<file path="src/rtl/jtag_shift_master.sv">
// Internal JTAG master: runs TAP-reset, IR/DR shift and run-idle sequences on a divided TCK.
// Optional JTAG_TRST_PULSE_EN: TAP_RESET also pulses TRSTB low for five TCK periods.
module jtag_shift_master #(
  parameter int unsigned CLK_DIV = 4,
  parameter int unsigned MAX_LEN = 32
) (
  input  logic               clk,
  input  logic               rst_n,
  input  logic               cmd_valid,
  output logic               cmd_ready,
  input  logic [1:0]         cmd_type,
  input  logic [5:0]         cmd_len,
  input  logic [MAX_LEN-1:0] cmd_data,
  output logic               rsp_valid,
  output logic [MAX_LEN-1:0] rsp_data,
  output logic               tck,
  output logic               tms,
  output logic               tdi,
  input  logic               tdo,
  output logic               trstb
);

  localparam int unsigned CW = $clog2(MAX_LEN + 7);
  localparam int unsigned LW = $clog2(MAX_LEN + 1);
  localparam int unsigned DW = $clog2(2 * CLK_DIV);

  typedef enum logic [2:0] {StIdle, StHdr, StShift, StTrl, StDone} state_e;
  typedef enum logic [1:0] {CmdTapReset, CmdShiftIr, CmdShiftDr, CmdRunIdle} cmd_e;

  state_e             state_q, nxt_seg;
  logic [1:0]         type_q;
  logic [CW-1:0]      bit_cnt_q, k_q, hdr_q, sh_end;
  logic [LW-1:0]      sh_q, len_c;
  logic [CW-1:0]      acc_k, acc_hdr;
  logic [LW-1:0]      acc_sh;
  logic [MAX_LEN-1:0] data_q, cap_q;
  logic [DW-1:0]      div_q;
  logic               tms_c, fall, rise;

  // Per-command segment lengths: header, shift bits, total TCK count.
  always_comb begin
    len_c   = (int'(cmd_len) > int'(MAX_LEN)) ? LW'(MAX_LEN) : LW'(cmd_len);
    acc_k   = '0;
    acc_hdr = '0;
    acc_sh  = '0;
    case (cmd_type)
      CmdTapReset: begin
        acc_k   = CW'(6);
        acc_hdr = CW'(6);
      end
      CmdShiftIr: if (len_c != '0) begin
        acc_hdr = CW'(4);
        acc_sh  = len_c;
        acc_k   = CW'(len_c) + CW'(6);
      end
      CmdShiftDr: if (len_c != '0) begin
        acc_hdr = CW'(3);
        acc_sh  = len_c;
        acc_k   = CW'(len_c) + CW'(5);
      end
      default: begin
        acc_hdr = CW'(len_c);
        acc_k   = CW'(len_c);
      end
    endcase
  end

  // Segment and TMS value of the bit about to start (index bit_cnt_q).
  always_comb begin
    sh_end = hdr_q + CW'(sh_q);
    if (bit_cnt_q < hdr_q)       nxt_seg = StHdr;
    else if (bit_cnt_q < sh_end) nxt_seg = StShift;
    else                         nxt_seg = StTrl;
    tms_c = 1'b0;
    case (nxt_seg)
      StHdr: begin
        case (type_q)
          CmdShiftIr:  tms_c = (bit_cnt_q < CW'(2));
          CmdShiftDr:  tms_c = (bit_cnt_q == '0);
          CmdTapReset: tms_c = (bit_cnt_q < CW'(5));
          default:     tms_c = 1'b0;
        endcase
      end
      StShift: tms_c = (bit_cnt_q == sh_end - CW'(1));
      default: tms_c = (bit_cnt_q == sh_end);
    endcase
    fall = (div_q == '0);
    rise = (div_q == DW'(CLK_DIV));
  end

  always_ff @(posedge clk or negedge rst_n) begin
    if (!rst_n) begin
      state_q   <= StIdle;
      cmd_ready <= 1'b1;
      rsp_valid <= 1'b0;
      rsp_data  <= '0;
      tck       <= 1'b0;
      tms       <= 1'b1;
      tdi       <= 1'b0;
      type_q    <= '0;
      bit_cnt_q <= '0;
      k_q       <= '0;
      hdr_q     <= '0;
      sh_q      <= '0;
      data_q    <= '0;
      cap_q     <= '0;
      div_q     <= '0;
    end else begin
      rsp_valid <= 1'b0;
      case (state_q)
        StIdle: begin
          if (cmd_valid && cmd_ready) begin
            cmd_ready <= 1'b0;
            type_q    <= cmd_type;
            k_q       <= acc_k;
            hdr_q     <= acc_hdr;
            sh_q      <= acc_sh;
            data_q    <= cmd_data;
            cap_q     <= '0;
            bit_cnt_q <= '0;
            div_q     <= '0;
            state_q   <= StHdr;
          end
        end
        StDone: begin
          state_q   <= StIdle;
          cmd_ready <= 1'b1;
        end
        default: begin
          div_q <= (div_q == DW'(2 * CLK_DIV - 1)) ? '0 : div_q + DW'(1);
          if (fall) begin
            tck <= 1'b0;
            if (bit_cnt_q == k_q) begin
              state_q   <= StDone;
              rsp_valid <= 1'b1;
              tdi       <= 1'b0;
              // Captured bits entered at the MSB end; right-align to bit 0.
              rsp_data  <= cap_q >> (MAX_LEN - int'(sh_q));
            end else begin
              state_q   <= nxt_seg;
              tms       <= tms_c;
              tdi       <= (nxt_seg == StShift) ? data_q[0] : 1'b0;
              bit_cnt_q <= bit_cnt_q + CW'(1);
              if (nxt_seg == StShift) data_q <= data_q >> 1;
            end
          end
          if (rise) begin
            tck <= 1'b1;
            if (state_q == StShift) cap_q <= {tdo, cap_q[MAX_LEN-1:1]};
          end
        end
      endcase
    end
  end

`ifdef JTAG_TRST_PULSE_EN
  logic trstb_q;

  // Low from the first TCK fall of TAP_RESET until the fall starting its sixth TCK.
  always_ff @(posedge clk or negedge rst_n) begin
    if (!rst_n) begin
      trstb_q <= 1'b1;
    end else if (state_q != StIdle && state_q != StDone && fall) begin
      if (bit_cnt_q == k_q) trstb_q <= 1'b1;
      else trstb_q <= (type_q != CmdTapReset) || (bit_cnt_q >= CW'(5));
    end
  end

  assign trstb = trstb_q;
`else
  assign trstb = 1'b1;
`endif

endmodule
</file>
<file path="config.mk">
export PLATFORM = asap7
export DESIGN_NAME = jtag_shift_master
export DESIGN_NICKNAME = d
export VERILOG_FILES = /design/src/rtl/jtag_shift_master.sv
export SDC_FILE = /design/constraint.sdc
export NUM_CORES = 1
export LEC_CHECK = 0
export ABC_AREA = 1
export BUFFER_PORTS_ARGS = -buffer_cell BUFx4_ASAP7_75t_R
export CORE_MARGIN = 1
export CORE_UTILIZATION = 50
export CORNER = TC
export DETAILED_ROUTE_END_ITERATION = 8
export PLACE_DENSITY = 0.7
export SETUP_SLACK_MARGIN = 10.0
export SLEW_MARGIN = 0
export SYNTH_ARGS = -nofsm -noshare
export SYNTH_HDL_FRONTEND = slang
export SYNTH_SLANG_ARGS = --single-unit
</file>
<file path="constraint.sdc">
# times in ps, capacitances in fF
create_clock -name clk -period 470 [get_ports clk]
set_input_delay 47 -clock clk [delete_from_list [all_inputs] [get_ports clk]]
set_output_delay 47 -clock clk [all_outputs]
set_load 5 [all_outputs]
</file>
**Yosys cells after proc, flatten, opt, wreduce, memory -nomap -nowiden**

Index checks and enable logic that the tools add are counted.

- Bits in registers: 133
- Latch bits: 0
- RAM bits: 0
- Bits in read-only memories: 0
- Bits of input ports: 44
- Word-level logic and storage cells: 115
- Memories kept: 0

- Add/subtract/negate cells: 7
- $mul: 0
- Divide/modulo/power cells: 0
- Magnitude comparators: 5
- Equal/unequal tests: 15
- Shift-type cells: 1
- Multiplexer cells: 42
- Bitwise operators: 3
- Reduce and logical (&&, ||, !) cells: 27

Operators with widths:

| kind | count |
|---|---|
| 32-bit 2-to-1 mux | 7 |
| 32-bit one-hot mux with 2 select lines | 2 |
| 6-bit 2-to-1 mux | 8 |
| 6-bit one-hot mux with 3 select lines | 2 |
| 32-bit by 32-bit >> shifter with 32-bit output | 1 |
| 6-bit equality test | 3 |
| 3-bit 2-to-1 mux | 6 |
| 6-bit by 3-bit adder with 6-bit output (second input constant) | 2 |
| 6-bit < comparator | 2 |
| 3-bit one-hot mux with 2 select lines | 2 |
| 6-bit one-hot mux with 2 select lines | 1 |
| 2-bit AND reduction | 6 |
| 2-bit nonzero test | 6 |
| 3-bit equality test (second input constant) | 3 |
| 1-bit 2-to-1 mux | 9 |
| 4-bit AND reduction | 2 |
| 6-bit by 6-bit subtractor with 7-bit output (first input constant) | 1 |
| 6-bit by 1-bit adder with 6-bit output (second input constant) | 1 |
| 6-bit adder | 1 |
| 3-bit by 2-bit equality test with 1-bit output (second input constant) | 2 |
| 6-bit > comparator (second input constant) | 1 |
| 3-bit logical NOT | 2 |
| 6-bit logical NOT | 1 |
| 6-bit by 2-bit < comparator with 1-bit output (second input constant) | 1 |
| other kinds (19) | 28 |

**Logic depth before layout (Yosys ltp)**

Gate-level depths: netlist of run 1.

- Depth in word-level cells: 9
- Gate-level depth with buffers: 15

**Least setup slack after synthesis of run 1**

No wires, ideal clock.

- Path kind: reg2reg
- From: register hdr_q[0]
- To: register data_q[30]
- Arrival: 418.8 ps
- Data required time: 448.3 ps
- Slack: 29.5 ps
- Stages on the path, launching flop included: 14
- Path buffers: 1
- Clock period less this slack: 440.5 ps
- Cells stage by stage: DFFASRHQNx1 -> NOR2x2 -> FAx1 -> XNOR2x2 -> INVx1 -> AO21x1 -> INVx1 -> AO21x1 -> INVx1 -> NOR3x2 -> OAI21x1 -> BUFx12f -> NAND3x2 -> NAND2x2

- Cells in the longest elaborated chain, start to end: 7

RTL lines:

| item | line | RTL |
|---|---|---|
| start, declared | 32 | `logic [CW-1:0] bit_cnt_q, k_q, hdr_q, sh_end;` |
| start signal, assigned | 116 | `hdr_q <= acc_hdr;` |
| 6-bit adder | 70 | `sh_end = hdr_q + CW'(sh_q);` |
| 6-bit < comparator | 72 | `else if (bit_cnt_q < sh_end) nxt_seg = StShift;` |
| 1-bit 2-to-1 mux | 72 |  |
| 2-bit 2-to-1 mux * | 71 | `if (bit_cnt_q < hdr_q) nxt_seg = StHdr;` |
| 3-bit by 2-bit equality test with 1-bit output * | 144 | `if (nxt_seg == StShift) data_q <= data_q >> 1;` |
| 2-bit nonzero test (no line) * | -- |  |
| 5-bit AND reduction (no line) * | -- |  |
| end signal, assigned | 118 | `data_q <= cmd_data;` |
| end signal, assigned | 144 |  |
| end, declared | 36 | `logic [MAX_LEN-1:0] data_q, cap_q;` |

Every way passes the cells marked *; elsewhere a longest branch is shown, timed or not.
A chain may end at the register's enable or synchronous reset.

**Worst setup path in the final report of run 1**

- From: register sh_q[0]
- To: register data_q[21]

- Cells in the longest elaborated chain, start to end: 7

RTL lines:

| item | line | RTL |
|---|---|---|
| start, declared | 33 | `logic [LW-1:0] sh_q, len_c;` |
| start signal, assigned | 117 | `sh_q <= acc_sh;` |
| 6-bit adder | 70 |  |
| 6-bit < comparator | 72 |  |
| 1-bit 2-to-1 mux | 72 |  |
| 2-bit 2-to-1 mux | 71 |  |
| 3-bit by 2-bit equality test with 1-bit output | 144 |  |
| 2-bit nonzero test (no line) | -- |  |
| 5-bit AND reduction (no line) | -- |  |

Every way passes these cells.

==> results by group, run 1 <==
Status
  • Status: finished clean

Setup path
  • Type of origin of the critical path: flop
  • R2R Setup Slk: 26 ps
  • Element type at the critical path end: flop
  • Reg2Reg Depth: 14
  • Slowest-stage cell, CP: DFFASRHQNx1
  • Crit-path max FO: 18
  • Required time worst endpoint: 534 ps
  • Largest stage delay, worst path: 74 ps
  • FF-to-FF Start: sh_q[0]$_DFFE_PN0P_
  • CP Cell Sequence: NOR2x2 > FAx1 > BUFx3 > XNOR2x2 > INVx1 > AO21x1 > INVx1 > AO21x1 > INVx1 > NOR3x2 > OAI21x1 > BUFx10 > NAND3x2 > NAND2x2
  • Setup Crit Path Kind: reg2reg
  • CP most frequent cell: INVx1
  • Reg2Reg Capture Point: data_q[21]$_DFFE_PN0P_
  • Worst Path Arrival: 508 ps

Cells and area
  • Layout cell share with drive strength beyond 1: 23.2%
  • Commonest non-fill, non-tap cell in the layout: INVx1
  • Most frequent cells in the layout: INVx1 (175), OAI21x1 (139), TIEHIx1 (134)
  • Area Growth Syn to Fin: 14.0%
  • Fin area: 175 um2
  • Nets@finish: 1,409
  • Ant diodes: 0
  • Final non-filler cell total: 1,505

Placement
  • Final RePlAce weighted congestion: 0.568
  • Port Buf Inserts: 80
  • Placed cell area: 169 um2
  • Placed insts: 1,458
  • DP HPWL: 2300 um

Die
  • Die height: 19.5 um
  • Effective utilization at floorplan: 50.8%
  • Die area: 381 um2
  • Die Wd: 19.5 um
  • Core region area: 302 um2
  • I/O pin total: 82
  • Site Rows: 64

Min path
  • Worst hold start: tdo
  • Cell count of the worst hold path: 3
  • Hold path endpoint: cap_q[31]$_DFFE_PN0P_
  • Hold Path Class: in2reg

Power
  • Final Power: 0.000581 W
  • P per Cell Area: 3320 nW/um2
  • VDD IR max: 2.24 mV
  • Lkg Pwr: 161 nW

CTS
  • Clock buffer depth: 2
  • CTS tree: built
  • CTS Buf Count: 17
  • Clock Latency Late Sink: 85 ps
  • Worst-path clk slew: 15 ps
  • Root Buffer: BUFx4
  • Clock sink total: 133
  • H-tree Lvls: 4

Detailed routing
  • Remaining DRCs: 0
  • Final ANT Viol Nets: 0
  • Initial DRT Pass Iterations: 4
  • Vias: 10,800
  • Wire per inst: 2.02 um
  • Initial DRC Count: 255
  • Via density: 7.15
  • Final wirelength: 3040 um

STA
  • Final setup violation count: 0
  • Relative slew slack: 41.1%
  • Max Slew Vio Count: 0
  • Fin crit share: 94.5%
  • Slew at the pin closest to its max-slew limit: 188 ps
  • RSZ-0062 raised after global routing: no
  • Sum Neg Setup Slack: 0 ps
  • FMAX: 2250 MHz
  • Final Hold Viols: 0
  • Minimum clock period: 444 ps
  • Clk_skew: 5.43 ps

Logic synthesis
  • Average instance area after synthesis: 0.133 um2
  • Yosys reg bits: 133
  • Post-synth top area cell: DFFASRHQNx1
  • Synthesis Warnings: 1
  • Mapped Area: 154 um2
  • Cells after Synth: 1,155
  • Yosys top cell area share: 32.8%
  • Cell variety after synth: 39
  • Post-synthesis sequential area ratio: 32.8%
  • Largest cells by area after synthesis: DFFASRHQNx1 (33%), OAI21x1 (11%), AO21x1 (5.7%)

Flow run
  • Max Cap Viol: 0

Global route
  • First-pass GRT wire length: 4970 um
  • Largest net degree at the start of global routing: 86
  • GRT Resource Usage Total: 9.99%
  • GRT overflow: 0
  • Vias in the first global route: 9,538
## synth_stat cells
| cell type | instances |
|---|---|
| FAx1 | 1 |
| OA21x2 | 19 |
| NAND3x1 | 8 |
| AO32x1 | 11 |
| BUFx3 | 9 |
| OR2x2 | 5 |
| AND3x1 | 34 |
| NAND2x2 | 35 |
| BUFx2 | 56 |
| XNOR2x2 | 7 |
| AOI211x1 | 5 |
| DFFASRHQNx1 | 133 |
| BUFx12f | 3 |
| NAND3x2 | 30 |
| INVx3 | 1 |
| OAI22x1 | 3 |
| OR3x1 | 13 |
| OAI21x1 | 139 |
| NOR2x2 | 2 |
| AND4x1 | 1 |
| AOI22x1 | 12 |
| BUFx6f | 5 |
| MAJx2 | 3 |
| AO21x1 | 100 |
| AND2x4 | 1 |
| NOR3x1 | 1 |
| AOI21x1 | 73 |
| OR4x1 | 5 |
| NAND2x1 | 67 |
| NOR3x2 | 1 |
| AO22x1 | 43 |
| XOR2x2 | 19 |
| OA211x2 | 3 |
| NOR2x1 | 99 |
| INVx2 | 3 |
| TIEHIx1 | 1 |
| AOI221x1 | 1 |
| INVx1 | 177 |
| AND2x2 | 26 |
## area by class of cell
cell class	count	area (um2)
well taps	128	3.73
multi-input cells	767	88.7
fillers	1683	127
clock inverters	5	0.423
inverters	181	8.02
tie cells	134	5.86
flip-flops and latches	133	50.4
repair buffers	130	13.1
clock buffers	27	4.80
## repair_timing
action,4_1_cts,5_1_grt
resized for setup,0,2
setup buffers,0,4
hold buffers,11,0
hold endpoints to repair,54,0
setup endpoints to repair,0,34
## state kept, by name, summed over array words and instances (netlist names), 3 cells and up
register   cells
cap_q         32
div_q          3
k_q            6
data_q        32
rsp_data      32
state_q        3
bit_cnt_q      6
hdr_q          6
sh_q           6
## worst max path at each step
stage	from	endpoint	slack, ps	depth (start not counted)
3_5_place_dp	sh_q[0]$_DFFE_PN0P_	data_q[14]$_DFFE_PN0P_	12	13
6_report	sh_q[0]$_DFFE_PN0P_	data_q[21]$_DFFE_PN0P_	26	14
2_1_floorplan	hdr_q[0]$_DFFE_PN0P_	data_q[30]$_DFFE_PN0P_	30	13
5_1_grt	sh_q[0]$_DFFE_PN0P_	data_q[14]$_DFFE_PN0P_	7	13
4_1_cts	sh_q[0]$_DFFE_PN0P_	data_q[14]$_DFFE_PN0P_	11	13
3_3_place_gp	sh_q[0]$_DFFE_PN0P_	data_q[22]$_DFFE_PN0P_	24	13
## metal layers
metal  up-vias  wire, um  part of all wire [%]  global-route usage, %
M1        4077         -                     -                      -
M6           0         0                     0                      0
M4          59       256                   8.4                   2.12
M3         546      1430                    47                   18.4
M5           0        55                   1.8                   1.90
M2        6082      1300                    43                   26.7
M7           -         0                     0                      0
## cells by family after synthesis
kind of cell / Yosys count / synth area share [%]
flip-flops: 133 / 32.8
other: 1 / 0.0285
AO/OA/AOI/OAI: 409 / 29.9
XOR/XNOR: 26 / 2.72
buffers and inverters: 254 / 9.36
adder cells (fa/ha/maj): 4 / 0.389
AND/OR/NAND/NOR: 328 / 24.7
## through the flow
stage	util (%)	hold slack, ps	setup slack [ps]
after floorplan	-	20.3	29.5
after global placement	55.7	59.1	24.1
after detailed placement	55.7	59.7	11.5
after CTS	57.7	2.20	10.5
after global routing	57.9	1.26	6.94
final	57.9	6.56	25.8
## critical path, delay by kind of cell (launching register included)
kind	cells	cell delay, ps
buffers and inverters	5	109
flip-flops	1	74
AND/OR/NAND/NOR	4	73
AO/OA/AOI/OAI	3	68
adder cells (fa/ha/maj)	1	48
XOR/XNOR	1	34
## report_power, final
| group | internal [W] | switching [W] | leakage (nW) |
|---|---|---|---|
| Combinational | 0.0000132 | 0.0000231 | 133 |
| Sequential | 0.000198 | 0 | 20.1 |
| Clock | 0.000209 | 0.000137 | 7.43 |
| Total | 0.000420 | 0.000161 | 161 |
Note: power is estimated with default switching activity, not from simulation.
==> run 2: changes to the inputs <==
Settings changed: ABC_CLOCK_PERIOD_IN_PS set to 470, CELL_PAD_IN_SITES_DETAIL_PLACEMENT set to 1, CELL_PAD_IN_SITES_GLOBAL_PLACEMENT set to 1, PLACE_DENSITY 0.7 to unset, PLACE_DENSITY_LB_ADDON set to 0.1.
==> results by group, run 2 (synthesis results as in run 1) <==
Status
  • Status: finished clean (unchanged)

Power
  • P per Cell Area: 3260 nW/um2 (was 3320 nW/um2)
  • Final Power: 0.000568 W (was 0.000581 W)
  • VDD IR max: 1.97 mV (was 2.24 mV)
  • Lkg Pwr: 160 nW (was 161 nW)

Detailed routing
  • Wl on M2: 1440 um (was 1300 um)
  • Remaining DRCs: 0 (unchanged)
  • Initial DRT Pass Iterations: 4 (unchanged)
  • Routed wl M3: 1530 um (was 1430 um)
  • Wire length on M4: 237 um (was 256 um)
  • Wire per inst: 2.17 um (was 2.02 um)
  • Final wirelength: 3260 um (was 3040 um)
  • Via density: 7.21 (was 7.15)
  • Initial DRC Count: 239 (was 255)
  • Final ANT Viol Nets: 0 (unchanged)
  • Vias: 10,800 (about the same)

Placement
  • DP HPWL: 2450 um (was 2300 um)
  • Placed cell area: 169 um2 (unchanged)
  • Final RePlAce weighted congestion: 0.575 (was 0.568)
  • Placed insts: 1,456 (was 1,458)
  • Port Buf Inserts: 80 (unchanged)

Global route
  • First-pass GRT wire length: 5230 um (was 4970 um)
  • GRT Resource Usage Total: 10.6% (was 9.99%)
  • Largest net degree at the start of global routing: 74 (was 86)
  • Vias in the first global route: 10,000 (was 9,538)
  • GRT overflow: 0 (unchanged)

Setup path
  • Required time worst endpoint: 534 ps (about the same)
  • Slowest-stage cell, CP: DFFASRHQNx1 (unchanged)
  • Worst Path Arrival: 509 ps (was 508 ps)
  • Crit. Startpoint: sh_q[3]$_DFFE_PN0P_ (was sh_q[0]$_DFFE_PN0P_)
  • Reg2Reg Depth: 13 (was 14)
  • Type of origin of the critical path: flop (unchanged)
  • Largest stage delay, worst path: 86 ps (was 74 ps)
  • Reg2Reg Capture Point: data_q[8]$_DFFE_PN0P_ (was data_q[21]$_DFFE_PN0P_)
  • FF-to-FF Start: sh_q[3]$_DFFE_PN0P_ (was sh_q[0]$_DFFE_PN0P_)
  • Crit-path max FO: 32 (was 18)
  • R2R Setup Slk: 26 ps (about the same)
  • Setup Crit Path Kind: reg2reg (unchanged)
  • Element type at the critical path end: flop (unchanged)
  • CP Cell Sequence: XOR2x2 > NAND2x1 > INVx1 > AOI21x1 > NOR2x1 > OAI21x1 > NAND2x1 > NOR2x1 > NAND3x1 > AOI21x1 > BUFx6f > OAI21x1 > NAND2x2 (was NOR2x2 > FAx1 > BUFx3 > XNOR2x2 > INVx1 > AO21x1 > INVx1 > AO21x1 > INVx1 > NOR3x2 > OAI21x1 > BUFx10 > NAND3x2 > NAND2x2)

Flow run
  • Max Cap Viol: 0 (unchanged)

CTS
  • H-tree Lvls: 4 (unchanged)
  • Worst-path clk slew: 17 ps (was 15 ps)
  • CTS Buf Count: 17 (unchanged)
  • Clock sink total: 133 (unchanged)
  • Root Buffer: BUFx4 (unchanged)
  • Clock buffer depth: 2 (unchanged)
  • CTS tree: built (unchanged)
  • Clock Latency Late Sink: 86 ps (was 85 ps)

Cells and area
  • Fill cells: 2,180 (was 1,683)
  • Commonest non-fill, non-tap cell in the layout: INVx1 (unchanged)
  • Fin area: 175 um2 (about the same)
  • Largest regs: cap_q: 32 flops, data_q: 32 flops, rsp_data: 32 flops (unchanged)
  • Ant diodes: 0 (unchanged)
  • Area Growth Syn to Fin: 13.7% (was 14.0%)
  • Most frequent cells in the layout: INVx1 (175), OAI21x1 (139), TIEHIx1 (134) (unchanged)
  • Layout cell share with drive strength beyond 1: 22.9% (was 23.2%)
  • Nets@finish: 1,405 (was 1,409)
  • Final non-filler cell total: 1,499 (was 1,505)

Min path
  • Hold Path Class: in2reg (unchanged)
  • Hold path endpoint: cap_q[31]$_DFFE_PN0P_ (unchanged)
  • Cell count of the worst hold path: 3 (unchanged)
  • Worst hold start: tdo (unchanged)

Die
  • Core region area: 302 um2 (unchanged)
  • I/O pin total: 82 (unchanged)
  • Effective utilization at floorplan: 50.8% (unchanged)
  • Site Rows: 64 (unchanged)
  • Die height: 19.5 um (unchanged)
  • Die Wd: 19.5 um (unchanged)
  • Die area: 381 um2 (unchanged)

STA
  • Fin crit share: 94.5% (about the same)
  • FMAX: 2250 MHz (about the same)
  • Clk_skew: 6.44 ps (was 5.43 ps)
  • Final setup violation count: 0 (unchanged)
  • Relative slew slack: 33.6% (was 41.1%)
  • Minimum clock period: 444 ps (about the same)
  • Max Slew Vio Count: 0 (unchanged)
  • Final Hold Viols: 0 (unchanged)
  • RSZ-0062 raised after global routing: no (unchanged)
  • Sum Neg Setup Slack: 0 ps (unchanged)
  • Slew at the pin closest to its max-slew limit: 212 ps (was 188 ps)
run 2: changes by cell type in the layout (fill, tap and decap cells not counted):
cell,before,now
BUFx12,0,1
BUFx2,15,14
BUFx3,28,22
BUFx4,81,82
BUFx8,3,1
INVx3,3,5
INVx4,2,0
INVx6,0,1
NOR2x1,99,98
NOR2x2,2,3
run 2: repair_timing:
item | CTS | global route
setup buffers | 0 | 2
hold buffers | 10 | 1
gates resized for setup | 0 | 3
endpoints found under the hold margin | 66 | 6
setup endpoints to repair | 0 | 27
run 2: worst max path at each step:
stage,end,slack (ps),cells past startpoint
after floorplan,data_q[30]$_DFFE_PN0P_,30,13
after global placement,data_q[3]$_DFFE_PN0P_,39,13
after detailed placement,data_q[0]$_DFFE_PN0P_,31,13
after CTS,data_q[7]$_DFFE_PN0P_,30,13
after global routing,data_q[25]$_DFFE_PN0P_,11,13
final,data_q[8]$_DFFE_PN0P_,26,13
run 2: power by group:
part | leakage (nW) | switching [W] | internal, W | total [W]
Clock | 6.98 | 0.000140 | 0.000194 | 0.000334
Combinational | 133 | 0.0000230 | 0.0000132 | 0.0000363
Sequential | 20.1 | 0 | 0.000198 | 0.000198
Total | 160 | 0.000163 | 0.000405 | 0.000568
run 2: final cells by class:
type	instances	area, um2	area share, %
clock buffers	24	4.37	2.51
clock inverters	6	0.510	0.292
inverters	181	8.02	4.59
multi-input cells	767	88.8	50.8
flip-flops and latches	133	50.4	28.9
well taps	128	3.73	2.14
tie cells	134	5.86	3.36
repair buffers	126	12.9	7.38
run 2: worst max-delay path: cells and delay by family, from the launching register on:
family	cells	cell delay, ps
DFF	1	86
and+or+nand+nor	6	117
AOI/OAI and AO/OA	4	96
xor gates and xnor gates	1	47
buffers and inverters	2	69
run 2: stage by stage:
stage                     util (%)  hold WS, ps  setup WS [ps]
after floorplan                  -         20.3           29.5
after global placement        55.7         58.7           38.6
after detailed placement      55.7         59.5           31.3
after CTS                     57.6        0.101           29.7
after global routing          57.7        0.798           10.5
final                         57.7         6.29           25.7
run 2: layer usage:
layer | GRT usage, % | part of all wire (%)
M2 | 28.4 | 44
M3 | 19.9 | 47
M4 | 1.86 | 7.3
M5 | 1.91 | 1.6
M6 | 0 | 0
M7 | 0 | 0
==> run 3: changes to the inputs <==
Settings changed: PLACE_DENSITY_LB_ADDON 0.1 to 0.08.
==> results by group, run 3 (synthesis results as in run 1) <==
Status
  • Status: finished, violations left (was finished clean)
  • Failing checks: negative hold slack

Die
  • I/O pin total: 82 (unchanged)
  • Core region area: 302 um2 (unchanged)
  • Die Wd: 19.5 um (unchanged)
  • Effective utilization at floorplan: 50.8% (unchanged)
  • Die area: 381 um2 (unchanged)
  • Site Rows: 64 (unchanged)
  • Die height: 19.5 um (unchanged)

Cells and area
  • Commonest non-fill, non-tap cell in the layout: INVx1 (unchanged)
  • Fin area: 175 um2 (about the same)
  • Nets@finish: 1,404 (was 1,405)
  • Most frequent cells in the layout: INVx1 (175), OAI21x1 (139), TIEHIx1 (134) (unchanged)
  • Area Growth Syn to Fin: 13.9% (was 13.7%)
  • Ant diodes: 0 (unchanged)
  • Layout cell share with drive strength beyond 1: 22.9% (about the same)
  • Largest regs: cap_q: 32 flops, data_q: 32 flops, rsp_data: 32 flops (unchanged)

Detailed routing
  • Routed wl M3: 1500 um (was 1530 um)
  • Initial DRC Count: 260 (was 239)
  • Final ANT Viol Nets: 0 (unchanged)
  • Wire length on M4: 240 um (was 237 um)
  • Remaining DRCs: 0 (unchanged)
  • Final wirelength: 3260 um (about the same)
  • Wl on M2: 1480 um (was 1440 um)
  • Vias: 10,700 (was 10,800)
  • Wire per inst: 2.17 um (about the same)
  • Initial DRT Pass Iterations: 3 (was 4)
  • Via density: 7.17 (was 7.21)

Setup path
  • R2R Setup Slk: 22 ps (was 26 ps)
  • Crit-path max FO: 16 (was 32)
  • Type of origin of the critical path: flop (unchanged)
  • Reg2Reg Capture Point: data_q[29]$_DFFE_PN0P_ (was data_q[8]$_DFFE_PN0P_)
  • Worst Path Arrival: 512 ps (was 509 ps)
  • Required time worst endpoint: 534 ps (about the same)
  • Setup Crit Path Kind: reg2reg (unchanged)
  • Reg2Reg Depth: 14 (was 13)
  • FF-to-FF Start: sh_q[1]$_DFFE_PN0P_ (was sh_q[3]$_DFFE_PN0P_)
  • Element type at the critical path end: flop (unchanged)

Min path
  • Hold Path Class: in2async (was in2reg)

Flow run
  • Max Cap Viol: 0 (unchanged)

STA
  • Sum Neg Setup Slack: 0 ps (unchanged)
  • Clk_skew: 6.79 ps (was 6.44 ps)
  • Max Slew Vio Count: 0 (unchanged)
  • Final setup violation count: 0 (unchanged)
  • Minimum clock period: 448 ps (was 444 ps)
  • Final Hold Viols: 2 (was 0)
  • RSZ-0062 raised after global routing: no (unchanged)
  • Setup ws final: 22.0 ps (was 25.7 ps)
  • Relative slew slack: 15.1% (was 33.6%)
  • Fin Hold WS: -3.61 ps (was 6.29 ps)
  • FMAX: 2230 MHz (was 2250 MHz)
  • Slew at the pin closest to its max-slew limit: 272 ps (was 212 ps)
  • Fin crit share: 95.3% (was 94.5%)

CTS
  • CTS Buf Count: 17 (unchanged)
  • Clock sink total: 133 (unchanged)
  • Worst-path clk slew: 18 ps (was 17 ps)
  • Root Buffer: BUFx4 (unchanged)
  • CTS tree: built (unchanged)
  • Clock Latency Late Sink: 86 ps (about the same)
  • H-tree Lvls: 4 (unchanged)
  • Clock buffer depth: 2 (unchanged)

Placement
  • Port Buf Inserts: 80 (unchanged)
  • Post-Place Worst Slack: 23.6 ps (was 31.3 ps)
  • DP HPWL: 2440 um (was 2450 um)
  • Final RePlAce weighted congestion: 0.549 (was 0.575)
  • Placed cell area: 168 um2 (was 169 um2)

Global route
  • GRT Resource Usage Total: 10.6% (about the same)
  • GRT overflow: 0 (unchanged)
  • Vias in the first global route: 9,876 (was 10,000)
  • First-pass GRT wire length: 5230 um (about the same)
  • Largest net degree at the start of global routing: 69 (was 74)

Power
  • P per Cell Area: 3340 nW/um2 (was 3260 nW/um2)
  • Lkg Pwr: 161 nW (was 160 nW)
  • VDD IR max: 2.07 mV (was 1.97 mV)
## run 3: cell count changes in the layout (fill, tap and decap cells not counted), sizes merged
cell / before / now
BUF: 150 / 148
INV: 187 / 190
## run 3: per-layer routing
layer,GRT usage (%),vias up,part of all wire [%]
M1,-,4066,-
M2,29.5,6171,45
M3,19.0,466,46
M4,1.81,46,7.4
M5,1.60,0,1.3
M6,0,0,0
M7,0,-,0
## run 3: stage by stage
| stage | instances | total power, W | util [%] |
|---|---|---|---|
| CTS | 1496 | 0.000586 | 57.6 |
| floorplan | 1288 | 0.000219 | - |
| detailed placement | 1454 | 0.000237 | 55.7 |
| global placement | 1454 | 0.000237 | 55.7 |
| global route | 1500 | 0.000600 | 57.8 |
| finish | 1500 | 0.000584 | 57.8 |
## run 3: power by group
part	total, W	internal, W	switching, W
Clock	0.000350	0.000202	0.000148
Sequential	0.000198	0.000198	0
Combinational	0.0000366	0.0000133	0.0000232
Total	0.000584	0.000413	0.000171
## run 3: cell type report
| cell class | count | area (um2) |
|---|---|---|
| multi-input combinational | 767 | 88.7 |
| tap | 128 | 3.73 |
| clock buffer | 23 | 4.45 |
| sequential | 133 | 50.4 |
| timing repair buffer | 125 | 12.8 |
| fill | 2203 | 128 |
| tie | 134 | 5.86 |
| inverter | 181 | 8.02 |
| clock inverter | 9 | 0.802 |
## run 3: worst max path at each step
stage | start | to | slack, ps | depth (start not counted)
3_5_place_dp | sh_q[0]$_DFFE_PN0P_ | data_q[15]$_DFFE_PN0P_ | 24 | 14
3_3_place_gp | sh_q[0]$_DFFE_PN0P_ | data_q[6]$_DFFE_PN0P_ | 30 | 14
4_1_cts | sh_q[0]$_DFFE_PN0P_ | data_q[15]$_DFFE_PN0P_ | 23 | 14
6_report | sh_q[1]$_DFFE_PN0P_ | data_q[29]$_DFFE_PN0P_ | 22 | 14
2_1_floorplan | hdr_q[0]$_DFFE_PN0P_ | data_q[30]$_DFFE_PN0P_ | 30 | 13
5_1_grt | hdr_q[3]$_DFFE_PN0P_ | data_q[12]$_DFFE_PN0P_ | 11 | 13
## run 3: critical path, cell delays in order, from the launching register on
cell and delay [ps]:
DFFASRHQNx1 62, INVx1 25, FAx1 54, BUFx3 27, XNOR2x2 34, INVx1 12, AO21x1 17, INVx1 13
AO21x1 30, INVx1 19, NOR3x2 20, OAI21x1 22, BUFx10 37, NAND3x1 18, NAND2x1 17
## run 3: what timing repair did
| action | in CTS | in global routing |
|---|---|---|
| gates resized for setup | 0 | 6 |
| endpoints found under the setup margin | 0 | 37 |
| hold buffers | 10 | 0 |
| endpoints found under the hold margin | 27 | 0 |
| setup buffers | 0 | 4 |
